===== config.mk =====
export PLATFORM = ihp-sg13g2
export DESIGN_NAME = regfile_sweep_clear
export DESIGN_NICKNAME = d
export VERILOG_FILES = /design/src/rtl/regfile_sweep_clear.sv
export SDC_FILE = /design/constraint.sdc
export NUM_CORES = 1
export LEC_CHECK = 0
export BUFFER_PORTS_ARGS = -buffer_cell sg13g2_buf_2
export CORE_UTILIZATION = 40
export CTS_CLUSTER_SIZE = 5
export DETAILED_ROUTE_END_ITERATION = 6
export PLACE_DENSITY = 0.54
export REMOVE_ABC_BUFFERS = 1
export SYNTH_ARGS = -nofsm -noshare
export SYNTH_HDL_FRONTEND = slang
export SYNTH_SLANG_ARGS = --single-unit

===== constraint.sdc =====
create_clock -name clk -period 3.6 [get_ports clk]
set_input_delay 0.72 -clock clk [delete_from_list [all_inputs] [get_ports clk]]
set_output_delay 0.72 -clock clk [all_outputs]
set_load 0.01 [all_outputs]

===== src/rtl/regfile_sweep_clear.sv =====
// Parametrised register file: two combinational read ports, one byte-enabled write port, sweep clear engine.
// Optional same-cycle write-to-read bypass when REGFILE_BYPASS_EN is defined.

module regfile_sweep_clear_reg #(
  parameter int DATA_WIDTH = 32
) (
  input  logic                    clk,
  input  logic                    resetN,
  input  logic                    wrEn,
  input  logic                    clr,
  input  logic [DATA_WIDTH/8-1:0] byteEn,
  input  logic [DATA_WIDTH-1:0]   wrData,
  output logic [DATA_WIDTH-1:0]   q
);
  always_ff @(posedge clk or negedge resetN) begin
    if (!resetN) begin
      q <= '0;
    end else if (clr) begin
      q <= '0;
    end else if (wrEn) begin
      for (int b = 0; b < DATA_WIDTH/8; b++)
        if (byteEn[b]) q[8*b +: 8] <= wrData[8*b +: 8];
    end
  end
endmodule

module regfile_sweep_clear #(
  parameter int DATA_WIDTH = 32,
  parameter int ADDR_WIDTH = 3,
  parameter int ZERO_REG   = 0
) (
  input  logic                    clk,
  input  logic                    resetN,
  input  logic [ADDR_WIDTH-1:0]   readReg1,
  input  logic [ADDR_WIDTH-1:0]   readReg2,
  output logic [DATA_WIDTH-1:0]   readData1,
  output logic [DATA_WIDTH-1:0]   readData2,
  input  logic [ADDR_WIDTH-1:0]   writeReg,
  input  logic [DATA_WIDTH-1:0]   writeData,
  input  logic                    regWrite,
  input  logic [DATA_WIDTH/8-1:0] byteEn,
  input  logic                    clearAll,
  output logic                    busy,
  output logic                    errWrite
);
  localparam int NUM_REGS = 1 << ADDR_WIDTH;
  localparam logic [ADDR_WIDTH-1:0] LAST_REG = '1;

  typedef enum logic {IDLE, CLEAR} state_t;

  state_t                              state, stateNext;
  logic [ADDR_WIDTH-1:0]               sweepCnt;
  logic [NUM_REGS-1:0][DATA_WIDTH-1:0] regQ;
  logic                                idleWr, wrAny;

  assign wrAny  = regWrite & (|byteEn);
  assign idleWr = (state == IDLE) & regWrite & ~clearAll;

  always_ff @(posedge clk or negedge resetN) begin
    if (!resetN) state <= IDLE;
    else         state <= stateNext;
  end

  always_comb begin
    stateNext = state;
    case (state)
      IDLE:    if (clearAll) stateNext = CLEAR;
      CLEAR:   if (sweepCnt == LAST_REG) stateNext = IDLE;
      default: stateNext = IDLE;
    endcase
  end

  always_comb begin
    busy = (state == CLEAR);
  end

  // Counter wraps to 0 on the last sweep edge, so IDLE always sees 0.
  always_ff @(posedge clk or negedge resetN) begin
    if (!resetN)              sweepCnt <= '0;
    else if (state == CLEAR)  sweepCnt <= sweepCnt + 1'b1;
    else                      sweepCnt <= '0;
  end

  // A real write (nonzero byteEn) is dropped when it collides with a clear request or a running sweep.
  always_ff @(posedge clk or negedge resetN) begin
    if (!resetN) errWrite <= 1'b0;
    else         errWrite <= wrAny & ((state == CLEAR) | clearAll);
  end

  for (genvar g = 0; g < NUM_REGS; g++) begin : gReg
    logic wrSel, clrSel;
    assign wrSel  = (ZERO_REG != 0 && g == 0) ? 1'b0 : (idleWr && writeReg == ADDR_WIDTH'(g));
    assign clrSel = (state == CLEAR) && (sweepCnt == ADDR_WIDTH'(g));
    regfile_sweep_clear_reg #(.DATA_WIDTH(DATA_WIDTH)) uReg (
      .clk    (clk),
      .resetN (resetN),
      .wrEn   (wrSel),
      .clr    (clrSel),
      .byteEn (byteEn),
      .wrData (writeData),
      .q      (regQ[g])
    );
  end

  logic [1:0][ADDR_WIDTH-1:0] rdAddr;
  logic [1:0][DATA_WIDTH-1:0] rdData;

  assign rdAddr    = {readReg2, readReg1};
  assign readData1 = rdData[0];
  assign readData2 = rdData[1];

  for (genvar p = 0; p < 2; p++) begin : gRd
    always_comb begin
      rdData[p] = regQ[rdAddr[p]];
`ifdef REGFILE_BYPASS_EN
      if (idleWr && writeReg == rdAddr[p])
        for (int b = 0; b < DATA_WIDTH/8; b++)
          if (byteEn[b]) rdData[p][8*b +: 8] = writeData[8*b +: 8];
`endif
      if (ZERO_REG != 0 && rdAddr[p] == '0) rdData[p] = '0;
    end
  end
endmodule


# --- Word level (Yosys, flattened, before mapping) ---
# Index checks and enable logic that the tools add are counted.
op_classes:
  bitwise_logic: 7
  muxes: 28
  order_cmp: 2
  eq_ne: 14
  n_reduce_logical: 91
  add_sub_neg: 1
op_table:
  columns: ["operator", "count"]
  rows:
  - ["$mux W32", 18]
  - ["$bmux W32 S3", 2]
  - ["$reduce_bool A2 Y1", 40]
  - ["$reduce_and A2 Y1", 32]
  - ["$mux W8", 4]
  - ["$eq A3 B3 Y1 const B", 8]
  - ["$logic_and A1 B1 Y1", 16]
  - ["$eq A3 B2 Y1 const B", 4]
  - ["$lt A3 B4 Y1 const B", 2]
  - ["$eq A3 B1 Y1 const B", 2]
  - ["$logic_not A3 Y1", 2]
  - ["$and A1 B1 Y1", 4]
  - ["$reduce_or A4 Y1", 1]
  - ["$add A3 B1 Y3 const B", 1]
  - ["$mux W3", 1]
  - ["$mux W1", 2]
  - ["$not A1 Y1", 2]
  - ["$pmux W1 S2", 1]
  - ["$or A1 B1 Y1", 1]
word_totals:
  out_inout_bits: 66
  elab_cells: 178
  inputBits: 49
  reg_bits: 261

# --- Depth between registers and ports, before layout ---
# Gate-level depths: netlist (run 1).
depth:
  ltp_word: 6
  depth_mapped: 7
  ltp_nobuf: 3

# --- Hierarchy ---
# Synthesis (run 1) repeated with hierarchy kept, for this count alone.
unflattened:
  cells_unflattened: 1413
  hier_area_um2: 31940.7
modules_own_cells:
  columns: ["module", "seq_area_each_um2", "n_inst", "area_each_um2", "cells_per_inst"]
  rows:
  - ["regfile_sweep_clear_reg", 1567.6, 8, 3053.6, 143]
  - ["regfile_sweep_clear", 244.9, 1, 7511.6, 269]

# --- Least setup slack after synthesis (run 1) ---
# Ideal clock, no wire load.
synth_path:
  path_type: "input to output"
  start: "input readReg1[2]"
  end: "output readData1[0]"
  t_arrival_ps: 1467
  slack_ps: 1413
  required_time_ps: 2880
  path_buffers: 3
  cell_stages: 5
  path_cell_list: "buf_1 > buf_4 > buf_4 > mux4_1 > mux2_1"
synth_between:
  elab_chain_len: 2
synth_lines:
  columns: ["item", "line_no", "rtl"]
  rows:
  - ["from (decl)", "34", "input logic [ADDR_WIDTH-1:0] readReg1,"]
  - ["$bmux W32 S3", "114", "rdData[p] = regQ[rdAddr[p]];"]
  - ["$mux W32 (implied by the code)", "114", null]
  - ["to (decl)", "36", "output logic [DATA_WIDTH-1:0] readData1,"]
# Every way passes these cells. The select of a mux whose other input is x is not followed.

# --- Final worst setup path (run 1) ---
layout_path:
  start: "input readReg1[2]"
  end: "output readData1[16]"
# The elaborated chain is that of the path after synthesis.

==> results.py, run 1 <==
metrics = {
    "outcome": {
        "status": "completed",
    },
    "placement": {
        "post-place-ws_ns": 0.8876,
        "gp_congestion": 0.4707,
        "dpl_cell_area_um2": 30200,
        "io_buffers": 114,
        "hpwl_um": 47810,
    },
    "global_routing": {
        "grt_max_degree": 9,
        "grt_antenna_before_repair": 0,
        "grt_pass1_vias": 12090,
        "grt_first_pass_wirelength_um": 97190,
        "grt_remaining_overflow": 0,
        "grt_usage": 0.08988,
    },
    "power": {
        "combPwrFrac": 0.174,
        "seqPwrFrac": 0.458,
        "swShare": 0.2334,
        "ir_drop_v": 0.004060,
        "clkPwrFrac": 0.368,
        "p_switching_uw": 2222,
        "power_density_nw_per_um2": 288.7,
        "internal_power_uw": 7296,
        "p_leak_uw": 2.705,
    },
    "cells_and_area": {
        "final_nets": 1675,
        "fill_cells": 4206,
        "layout_common_cells": "mux2_1 (320), dfrbpq_1 (261), inv_1 (232)",
        "multi_input_area_um2": 13690,
        "n_antenna_cell": 0,
        "final_common_cell": "mux2_1",
        "seqCellArea_um2": 12790,
        "fin_area_um2": 32980,
        "syn_to_final_growth_pct": 11.13,
        "drive_above_1_share": 0.1246,
    },
    "worst_setup_path": {
        "cp_data_arrival_time_ns": 1.96,
        "crit_type": "in -> out",
        "crit_required_ns": 2.88,
        "r2r_slack_ns": 1.71,
        "cp-end-kind": "output pin",
        "rr_endpoint": "gReg[1].uReg.q[7]",
        "crit_path_start_kind": "primary input",
        "timing.rr.start": "busy",
        "reg2reg_depth": 7,
        "worstPathMaxFanout": 8,
    },
    "cts": {
        "path_clk_slew_ns": 0.02,
        "post-cts-setup-buffer-count": 0,
        "clock_latency_ns": 0.33,
        "cts_max_level": 3,
        "post_cts_resized": 0,
        "clock-sinks": 261,
        "clockBufferDepth": 3,
        "hold_buffers": 0,
        "cts_buffers": 62,
        "root_buffer": "buf_8",
        "cts_tree": "done",
    },
    "synthesis": {
        "syn-mean-instance-area_um2": 20.70,
        "ys_ff_latch": 261,
        "yosys.cell_types.count": 25,
        "synth_warnings": 1,
        "mappedNetlistArea_um2": 29680,
        "synth-seq-area-share": 0.4308,
        "netlist_top_cells_area": "dfrbpq_1 (43%), mux2_1 (20%), mux4_1 (16%)",
        "synth_cells": 1434,
        "synth_top_area_frac": 0.4308,
        "synth.largest_area_cell": "dfrbpq_1",
    },
    "timing": {
        "worst_pin_slew_ns": 0.8042,
        "fanout_violations": 0,
        "post-route-period-util": 0.7448,
        "drv_slew": 0,
        "finalSetupViolCount": 0,
        "rsz0062_at_grt": "false",
        "fin_tns_setup_ns": 0,
        "relSlewSlack": 0.6793,
        "period_needed_ns": 2.681,
        "setup_ws_ns": 0.9188,
        "finClkSkew_ns": 0.01308,
        "holdWs_ns": 0.3136,
        "fmax_ghz": 0.3730,
        "hold_violations": 0,
    },
    "floorplanning": {
        "die_h_um": 307.4,
        "die_area_um2": 94490,
        "row_count": 71,
        "design.core.area_um2": 72910,
        "ios": 115,
        "die_w_um": 307.4,
        "start_util": 0.4071,
        "tapCellCount": 0,
    },
    "routing": {
        "drtAntennaViolNets": 0,
        "drtPass1Iterations": 5,
        "drc": 0,
        "wirelength_um": 65760,
        "initialDrtViolationCount": 558,
        "wl_per_cell_um": 40.37,
        "viasPerCell": 6.912,
        "vias": 11260,
    },
    "job": {
        "maxCapViolCount": 0,
    },
    "min_path": {
        "hp-class": "reg -> reg",
        "whs_path_depth": 1,
        "min-delay-start": "sweepCnt[0]",
        "min_to": "sweepCnt[0]",
    },
}
synthesized netlist by cell type:
library cell	instances
a21oi_1	224
and2_1	39
buf_1	60
buf_16	1
buf_2	62
buf_4	41
buf_8	13
dfrbpq_1	261
inv_1	231
mux2_1	320
mux4_1	128
nand3_1	4
nand3b_1	5
nand4_1	13
nor2_1	3
nor2_2	1
nor2b_1	3
nor2b_2	2
nor3_2	1
nor4_1	1
o21ai_1	3
or2_1	1
or3_1	8
or4_1	8
xor2_1	1
state kept, by name, summed over array words and instances (netlist names):
name         flops
sweepCnt         3
errWrite         1
gReg.uReg.q    256
busy             1
cells by family (layout without fill, tap and decap cells):
logic type,after synthesis,in the layout,share of synthesized area
buffers and inverters,408,603,0.1079
XOR/XNOR,1,1,0.0004891
flip-flops,261,261,0.4308
multiplexers,448,448,0.3599
AO/OA/AOI/OAI,227,227,0.06939
AND/OR/NAND/NOR,89,89,0.03148
worst max-delay path by stage:
stage | from | end | slack [ns] | cells past startpoint
floorplan | busy | gReg[1].uReg.q[0] | 0.25 | 3
global placement | readReg2[2] | readData2[17] | 0.92 | 6
detailed placement | readReg1[2] | readData1[22] | 0.89 | 6
CTS | readReg1[2] | readData1[16] | 0.89 | 6
global route | readReg1[2] | readData1[22] | 0.84 | 6
finish | readReg1[2] | readData1[16] | 0.92 | 6
power groups by stage:
stage,Sequential [uW],Combinational [uW],Clock [uW]
floorplan,4360,824,0
global placement,4390,1650,0
detailed placement,4390,1660,0
CTS,4370,1670,3510
global route,4380,1810,3620
finish,4370,1650,3500
per-stage QoR:
stage | power [uW] | cells | utilization
2_1_floorplan | 5180 | 1257 | -
5_1_grt | 9820 | 1629 | 0.4523
3_3_place_gp | 6042 | 1562 | 0.4142
3_5_place_dp | 6052 | 1562 | 0.4142
4_1_cts | 9537 | 1629 | 0.4523
6_report | 9521 | 1629 | 0.4523
area by class of cell:
type	count	area share
clock buffer	66	0.08417
clock inverter	1	0.0001650
inverter	231	0.03812
multi-input combinational	765	0.4151
sequential	261	0.3877
timing repair buffer	305	0.07476
critical path, stage by stage:
cell	delay [ns]
buf_2	0.14
buf_4	0.20
buf_1	0.36
mux4_1	0.33
mux2_1	0.13
buf_2	0.09
metal layers:
layer	vias to the layer above	track usage	routed length, um
Metal2	5379	0.2194	34990
Metal1	5728	-	-
Metal5	-	0	0
Metal3	153	0.1462	29480
Metal4	0	0.0006294	1290
(Power assumes the default switching activity.)
==> inputs of run 2 (changes only) <==
- clock period: 3.6 -> 2.6 ns (I/O delays scaled with it)
==> run 2 against run 1 <==
Global-route usage increased by 0.064 points. Register-to-register slack got worse by 0.75 ns. Die area unchanged. Via count increased by 0.41%. Total power increased by 39%. Largest cell class unchanged. Largest power group unchanged.
==> results.py, run 2 (synthesis results as in run 1) <==
metrics = {
    "floorplanning": {
        "die_area_um2": 94490,
        "design.core.area_um2": 72910,
        "row_count": 71,
        "tapCellCount": 0,
        "start_util": 0.4071,
        "ios": 115,
        "die_h_um": 307.4,
        "die_w_um": 307.4,
    },
    "power": {
        "power_density_nw_per_um2": 398.1,
        "p_leak_uw": 2.694,
        "combPwrFrac": 0.175,
        "clkPwrFrac": 0.368,
        "p_switching_uw": 3106,
        "internal_power_uw": 10120,
        "ir_drop_v": 0.007055,
        "swShare": 0.2347,
        "seqPwrFrac": 0.457,
    },
    "cells_and_area": {
        "largest_register": "gReg.uReg.q",
        "n_antenna_cell": 0,
        "largest_reg_flops": 256,
        "final_nets": 1694,
        "largestRegisters": "gReg.uReg.q x256, sweepCnt x3",
        "fin_cells": 1648,
        "post-route-util": 0.4558,
        "syn_to_final_growth_pct": 11.98,
        "fin_area_um2": 33240,
        "final_common_cell": "mux2_1",
        "drive_above_1_share": 0.1317,
        "layout_common_cells": "mux2_1 (320), dfrbpq_1 (261), inv_1 (232)",
    },
    "cts": {
        "cts_buffers": 62,
        "root_buffer": "buf_8",
        "path_clk_slew_ns": 0.02,
        "clock-sinks": 261,
        "cts_max_level": 3,
        "clockBufferDepth": 3,
        "post-cts-setup-buffer-count": 0,
        "hold_buffers": 0,
        "cts_tree": "done",
        "clock_latency_ns": 0.34,
        "post_cts_resized": 0,
    },
    "outcome": {
        "status": "completed",
    },
    "worst_setup_path": {
        "worstPathMaxFanout": 8,
        "crit_buf_inv": 4,
        "timing.rr.start": "sweepCnt[1]",
        "crit_family": "buffers and inverters",
        "crit_type": "in -> out",
        "slowest_delay_ns": 0.35,
        "cp_slowest_cell": "buf_1",
        "path_common_cell": "buf_2",
        "r2r_slack_ns": 0.96,
        "rr_endpoint": "gReg[4].uReg.q[24]",
        "cp-end-kind": "output pin",
        "path_cells": "buf_2, buf_4, buf_1, mux4_1, mux2_1, buf_2",
        "reg2reg_depth": 5,
        "crit_path_start_kind": "primary input",
        "crit_required_ns": 2.08,
        "cp_data_arrival_time_ns": 1.64,
    },
    "routing": {
        "drt-metal2-wl_um": 35460,
        "vias": 11310,
        "viasPerCell": 6.860,
        "wl_per_cell_um": 40.08,
        "wl_metal3_um": 29700,
        "wl_metal4_um": 895,
        "drc": 0,
        "drtAntennaViolNets": 0,
        "initialDrtViolationCount": 562,
        "wirelength_um": 66050,
        "drtPass1Iterations": 4,
    },
    "global_routing": {
        "grt_pass1_vias": 12320,
        "grt_antenna_before_repair": 0,
        "grt_first_pass_wirelength_um": 97910,
        "grt_max_degree": 9,
        "grt_usage": 0.09052,
        "grt_remaining_overflow": 0,
    },
    "placement": {
        "gp_congestion": 0.4750,
        "io_buffers": 114,
        "dpl_cell_area_um2": 30450,
        "dp.cells": 1581,
        "hpwl_um": 48110,
    },
    "timing": {
        "fanout_violations": 0,
        "post-route-period-util": 0.8294,
        "finClkSkew_ns": 0.01449,
        "holdWs_ns": 0.3180,
        "drv_slew": 0,
        "finalSetupViolCount": 0,
        "fin_tns_setup_ns": 0,
        "relSlewSlack": 0.7702,
        "hold_violations": 0,
        "worst_pin_slew_ns": 0.5763,
        "rsz0062_at_grt": "false",
        "fmax_ghz": 0.4637,
        "period_needed_ns": 2.156,
    },
    "min_path": {
        "whs_path_depth": 1,
        "min_to": "sweepCnt[0]",
        "min-delay-start": "sweepCnt[0]",
        "hp-class": "reg -> reg",
    },
    "job": {
        "maxCapViolCount": 0,
    },
}
## run 2: cell count changes in the layout (fill, tap and decap cells not counted)
cell	previous run	this run
buf_8	10	14
buf_1	172	177
buf_4	2	8
buf_2	131	135
## run 2: area by class of cell
class | count | area (um2)
inverters | 231 | 1257
flip-flops and latches | 261 | 12790
repair buffers | 324 | 2720
clock inverters | 1 | 5.443
fillers | 4201 | 39680
multi-input cells | 765 | 13690
clock buffers | 66 | 2776
## run 2: power groups by stage
stage	clock network (uW)	logic, uW	registers [uW]
6_report	4870	2320	6040
5_1_grt	5050	2520	6070
4_1_cts	4870	2330	6040
3_5_place_dp	0	2310	6080
3_3_place_gp	0	2310	6080
2_1_floorplan	0	1120	6030
## run 2: worst max path at each step
stage	startpoint	cells after the start	endpoint	slack (ns)
detailed placement	readReg2[2]	6	readData2[16]	0.42
finish	readReg2[2]	6	readData2[21]	0.44
floorplan	busy	3	gReg[1].uReg.q[0]	-0.75
CTS	readReg2[2]	6	readData2[16]	0.42
global route	readReg2[2]	6	readData2[21]	0.36
global placement	readReg2[2]	6	readData2[16]	0.47
## run 2: routing by layer
layer | global-route usage | vias to the layer above | part of all wire
Metal1 | - | 5748 | -
Metal4 | 0.0008541 | 0 | 0.014
Metal3 | 0.1481 | 99 | 0.45
Metal5 | 0 | - | 0
Metal2 | 0.2196 | 5459 | 0.54
## run 2: through the flow
step	setup WS, ns	total power [uW]
after floorplan	-0.7545	7148
after global placement	0.4672	8387
after detailed placement	0.4248	8397
after CTS	0.4244	13250
after global routing	0.3596	13650
final	0.4436	13230
==> inputs of run 3 (changes only) <==
- clock period: 2.6 -> 2.25 ns (I/O delays scaled with it)
==> run 3 against run 2 <==
Worst setup slack got worse by 0.079 ns. Clock-buffer cell count did not move. Die area did not move. Combinational power rose by 19%. Critical path depth fell by 1. First-iteration DRC count fell by 14%. Non-clock buffer count rose by 6. Cell count rose by 0.36%. Total power rose by 16%. Sequential cell count did not move. Critical endpoint is now readData2[18]. Largest cell class unchanged. Highest routed layer unchanged.
==> results.py, run 3 (synthesis results as in run 1) <==
metrics = {
    "timing": {
        "drv_slew": 0,
        "holdWs_ns": 0.3253,
        "rsz0062_at_grt": "false",
        "period_needed_ns": 1.886,
        "fanout_violations": 0,
        "post-route-period-util": 0.8381,
        "relSlewSlack": 0.7581,
        "finalSetupViolCount": 0,
        "finClkSkew_ns": 0.01026,
        "worst_pin_slew_ns": 0.6065,
        "fmax_ghz": 0.5303,
        "hold_violations": 0,
    },
    "routing": {
        "vias": 11460,
        "wirelength_um": 65920,
        "initialDrtViolationCount": 481,
        "viasPerCell": 6.926,
        "drtPass1Iterations": 4,
        "drtAntennaViolNets": 0,
        "drc": 0,
        "wl_per_cell_um": 39.85,
    },
    "cts": {
        "post-cts-setup-buffer-count": 0,
        "clockBufferDepth": 3,
        "clock_latency_ns": 0.33,
        "cts_tree": "done",
        "cts_buffers": 62,
        "post_cts_resized": 0,
        "root_buffer": "buf_8",
        "path_clk_slew_ns": 0.02,
        "cts_max_level": 3,
        "clock-sinks": 261,
        "hold_buffers": 0,
    },
    "floorplanning": {
        "tapCellCount": 0,
        "start_util": 0.4071,
        "die_h_um": 307.4,
        "die_w_um": 307.4,
        "die_area_um2": 94490,
        "design.core.area_um2": 72910,
        "ios": 115,
        "row_count": 71,
    },
    "cells_and_area": {
        "largest_register": "gReg.uReg.q",
        "fin_area_um2": 33490,
        "n_antenna_cell": 0,
        "largest_reg_flops": 256,
        "post-route-util": 0.4594,
        "final_common_cell": "mux2_1",
        "largestRegisters": "gReg.uReg.q x256, sweepCnt x3",
        "drive_above_1_share": 0.1354,
        "fin_cells": 1654,
        "final_nets": 1700,
        "syn_to_final_growth_pct": 12.85,
        "layout_common_cells": "mux2_1 (320), dfrbpq_1 (261), inv_1 (232)",
    },
    "outcome": {
        "status": "completed",
    },
    "global_routing": {
        "grt_max_degree": 9,
        "grt_remaining_overflow": 0,
        "grt_usage": 0.09027,
        "grt_pass1_vias": 12350,
        "grt_antenna_before_repair": 0,
        "grt_first_pass_wirelength_um": 97700,
    },
    "min_path": {
        "hp-class": "reg -> reg",
        "whs_path_depth": 1,
    },
    "worst_setup_path": {
        "worstPathMaxFanout": 8,
        "cp_slowest_cell": "mux4_1",
        "cp-end-kind": "output pin",
        "crit_required_ns": 1.80,
        "slowest_delay_ns": 0.28,
        "crit_path_start_kind": "primary input",
        "reg2reg_depth": 5,
        "crit_type": "in -> out",
        "cp_data_arrival_time_ns": 1.44,
        "path_common_cell": "buf_2",
        "path_cells": "buf_2, buf_2, mux4_1, mux2_1, buf_2",
    },
    "power": {
        "p_leak_uw": 2.695,
        "ir_drop_v": 0.006285,
        "power_density_nw_per_um2": 458.7,
    },
    "placement": {
        "gp_congestion": 0.4710,
        "dp.cells": 1587,
        "io_buffers": 114,
        "dpl_cell_area_um2": 30710,
        "hpwl_um": 48080,
    },
    "job": {
        "maxCapViolCount": 0,
    },
}
-- run 3: changes by cell type in the layout (fill, tap and decap cells not counted) --
cell,before,now
buf_1,177,176
buf_16,56,57
buf_2,135,134
buf_4,8,1
buf_8,14,28
-- run 3: worst max-delay path, delay by kind of cell --
kind,cells,cell delay (ns)
buf+inv,3,0.56
mux,2,0.41
-- run 3: path summary, 6_finish.rpt --
path                        startpoint                  to  slack (ns)
setup / recovery           readReg2[2]       readData2[18]        0.36
hold / removal             sweepCnt[0]         sweepCnt[0]        0.33
setup reg to reg                  busy  gReg[1].uReg.q[28]        0.66
hold reg to reg            sweepCnt[0]         sweepCnt[0]        0.33
max in group asynchronous       resetN  gReg[0].uReg.q[10]        1.14
min in group asynchronous       resetN  gReg[6].uReg.q[20]        0.55
-- run 3: metrics by stage --
stage | setup slack [ns] | power, uW | TNS, ns
3_3_place_gp | 0.3287 | 9806 | 0
2_1_floorplan | -1.105 | 8232 | -141.28
5_1_grt | 0.2729 | 15890 | 0
4_1_cts | 0.3146 | 15410 | 0
6_report | 0.3642 | 15360 | 0
3_5_place_dp | 0.3172 | 9808 | 0
-- run 3: power breakdown --
part	switching (uW)	total [uW]	internal, uW
registers	193	6980	6790
clock network	1700	5610	3910
logic	1680	2770	1090
total	3570	15400	11800
-- run 3: final cells by class --
| cell class | instances | area (um2) |
|---|---|---|
| inverter | 231 | 1257 |
| clock buffer | 66 | 2776 |
| fill | 4142 | 39420 |
| multi-input combinational | 765 | 13690 |
| sequential | 261 | 12790 |
| clock inverter | 1 | 5.443 |
| timing repair buffer | 330 | 2977 |
-- run 3: metal layers --
| layer | global-route usage | routed length (um) | vias up |
|---|---|---|---|
| Metal5 | 0 | 0 | - |
| Metal4 | 0.001933 | 1238 | 0 |
| Metal3 | 0.1485 | 29830 | 159 |
| Metal2 | 0.2169 | 34850 | 5525 |
| Metal1 | - | - | 5771 |
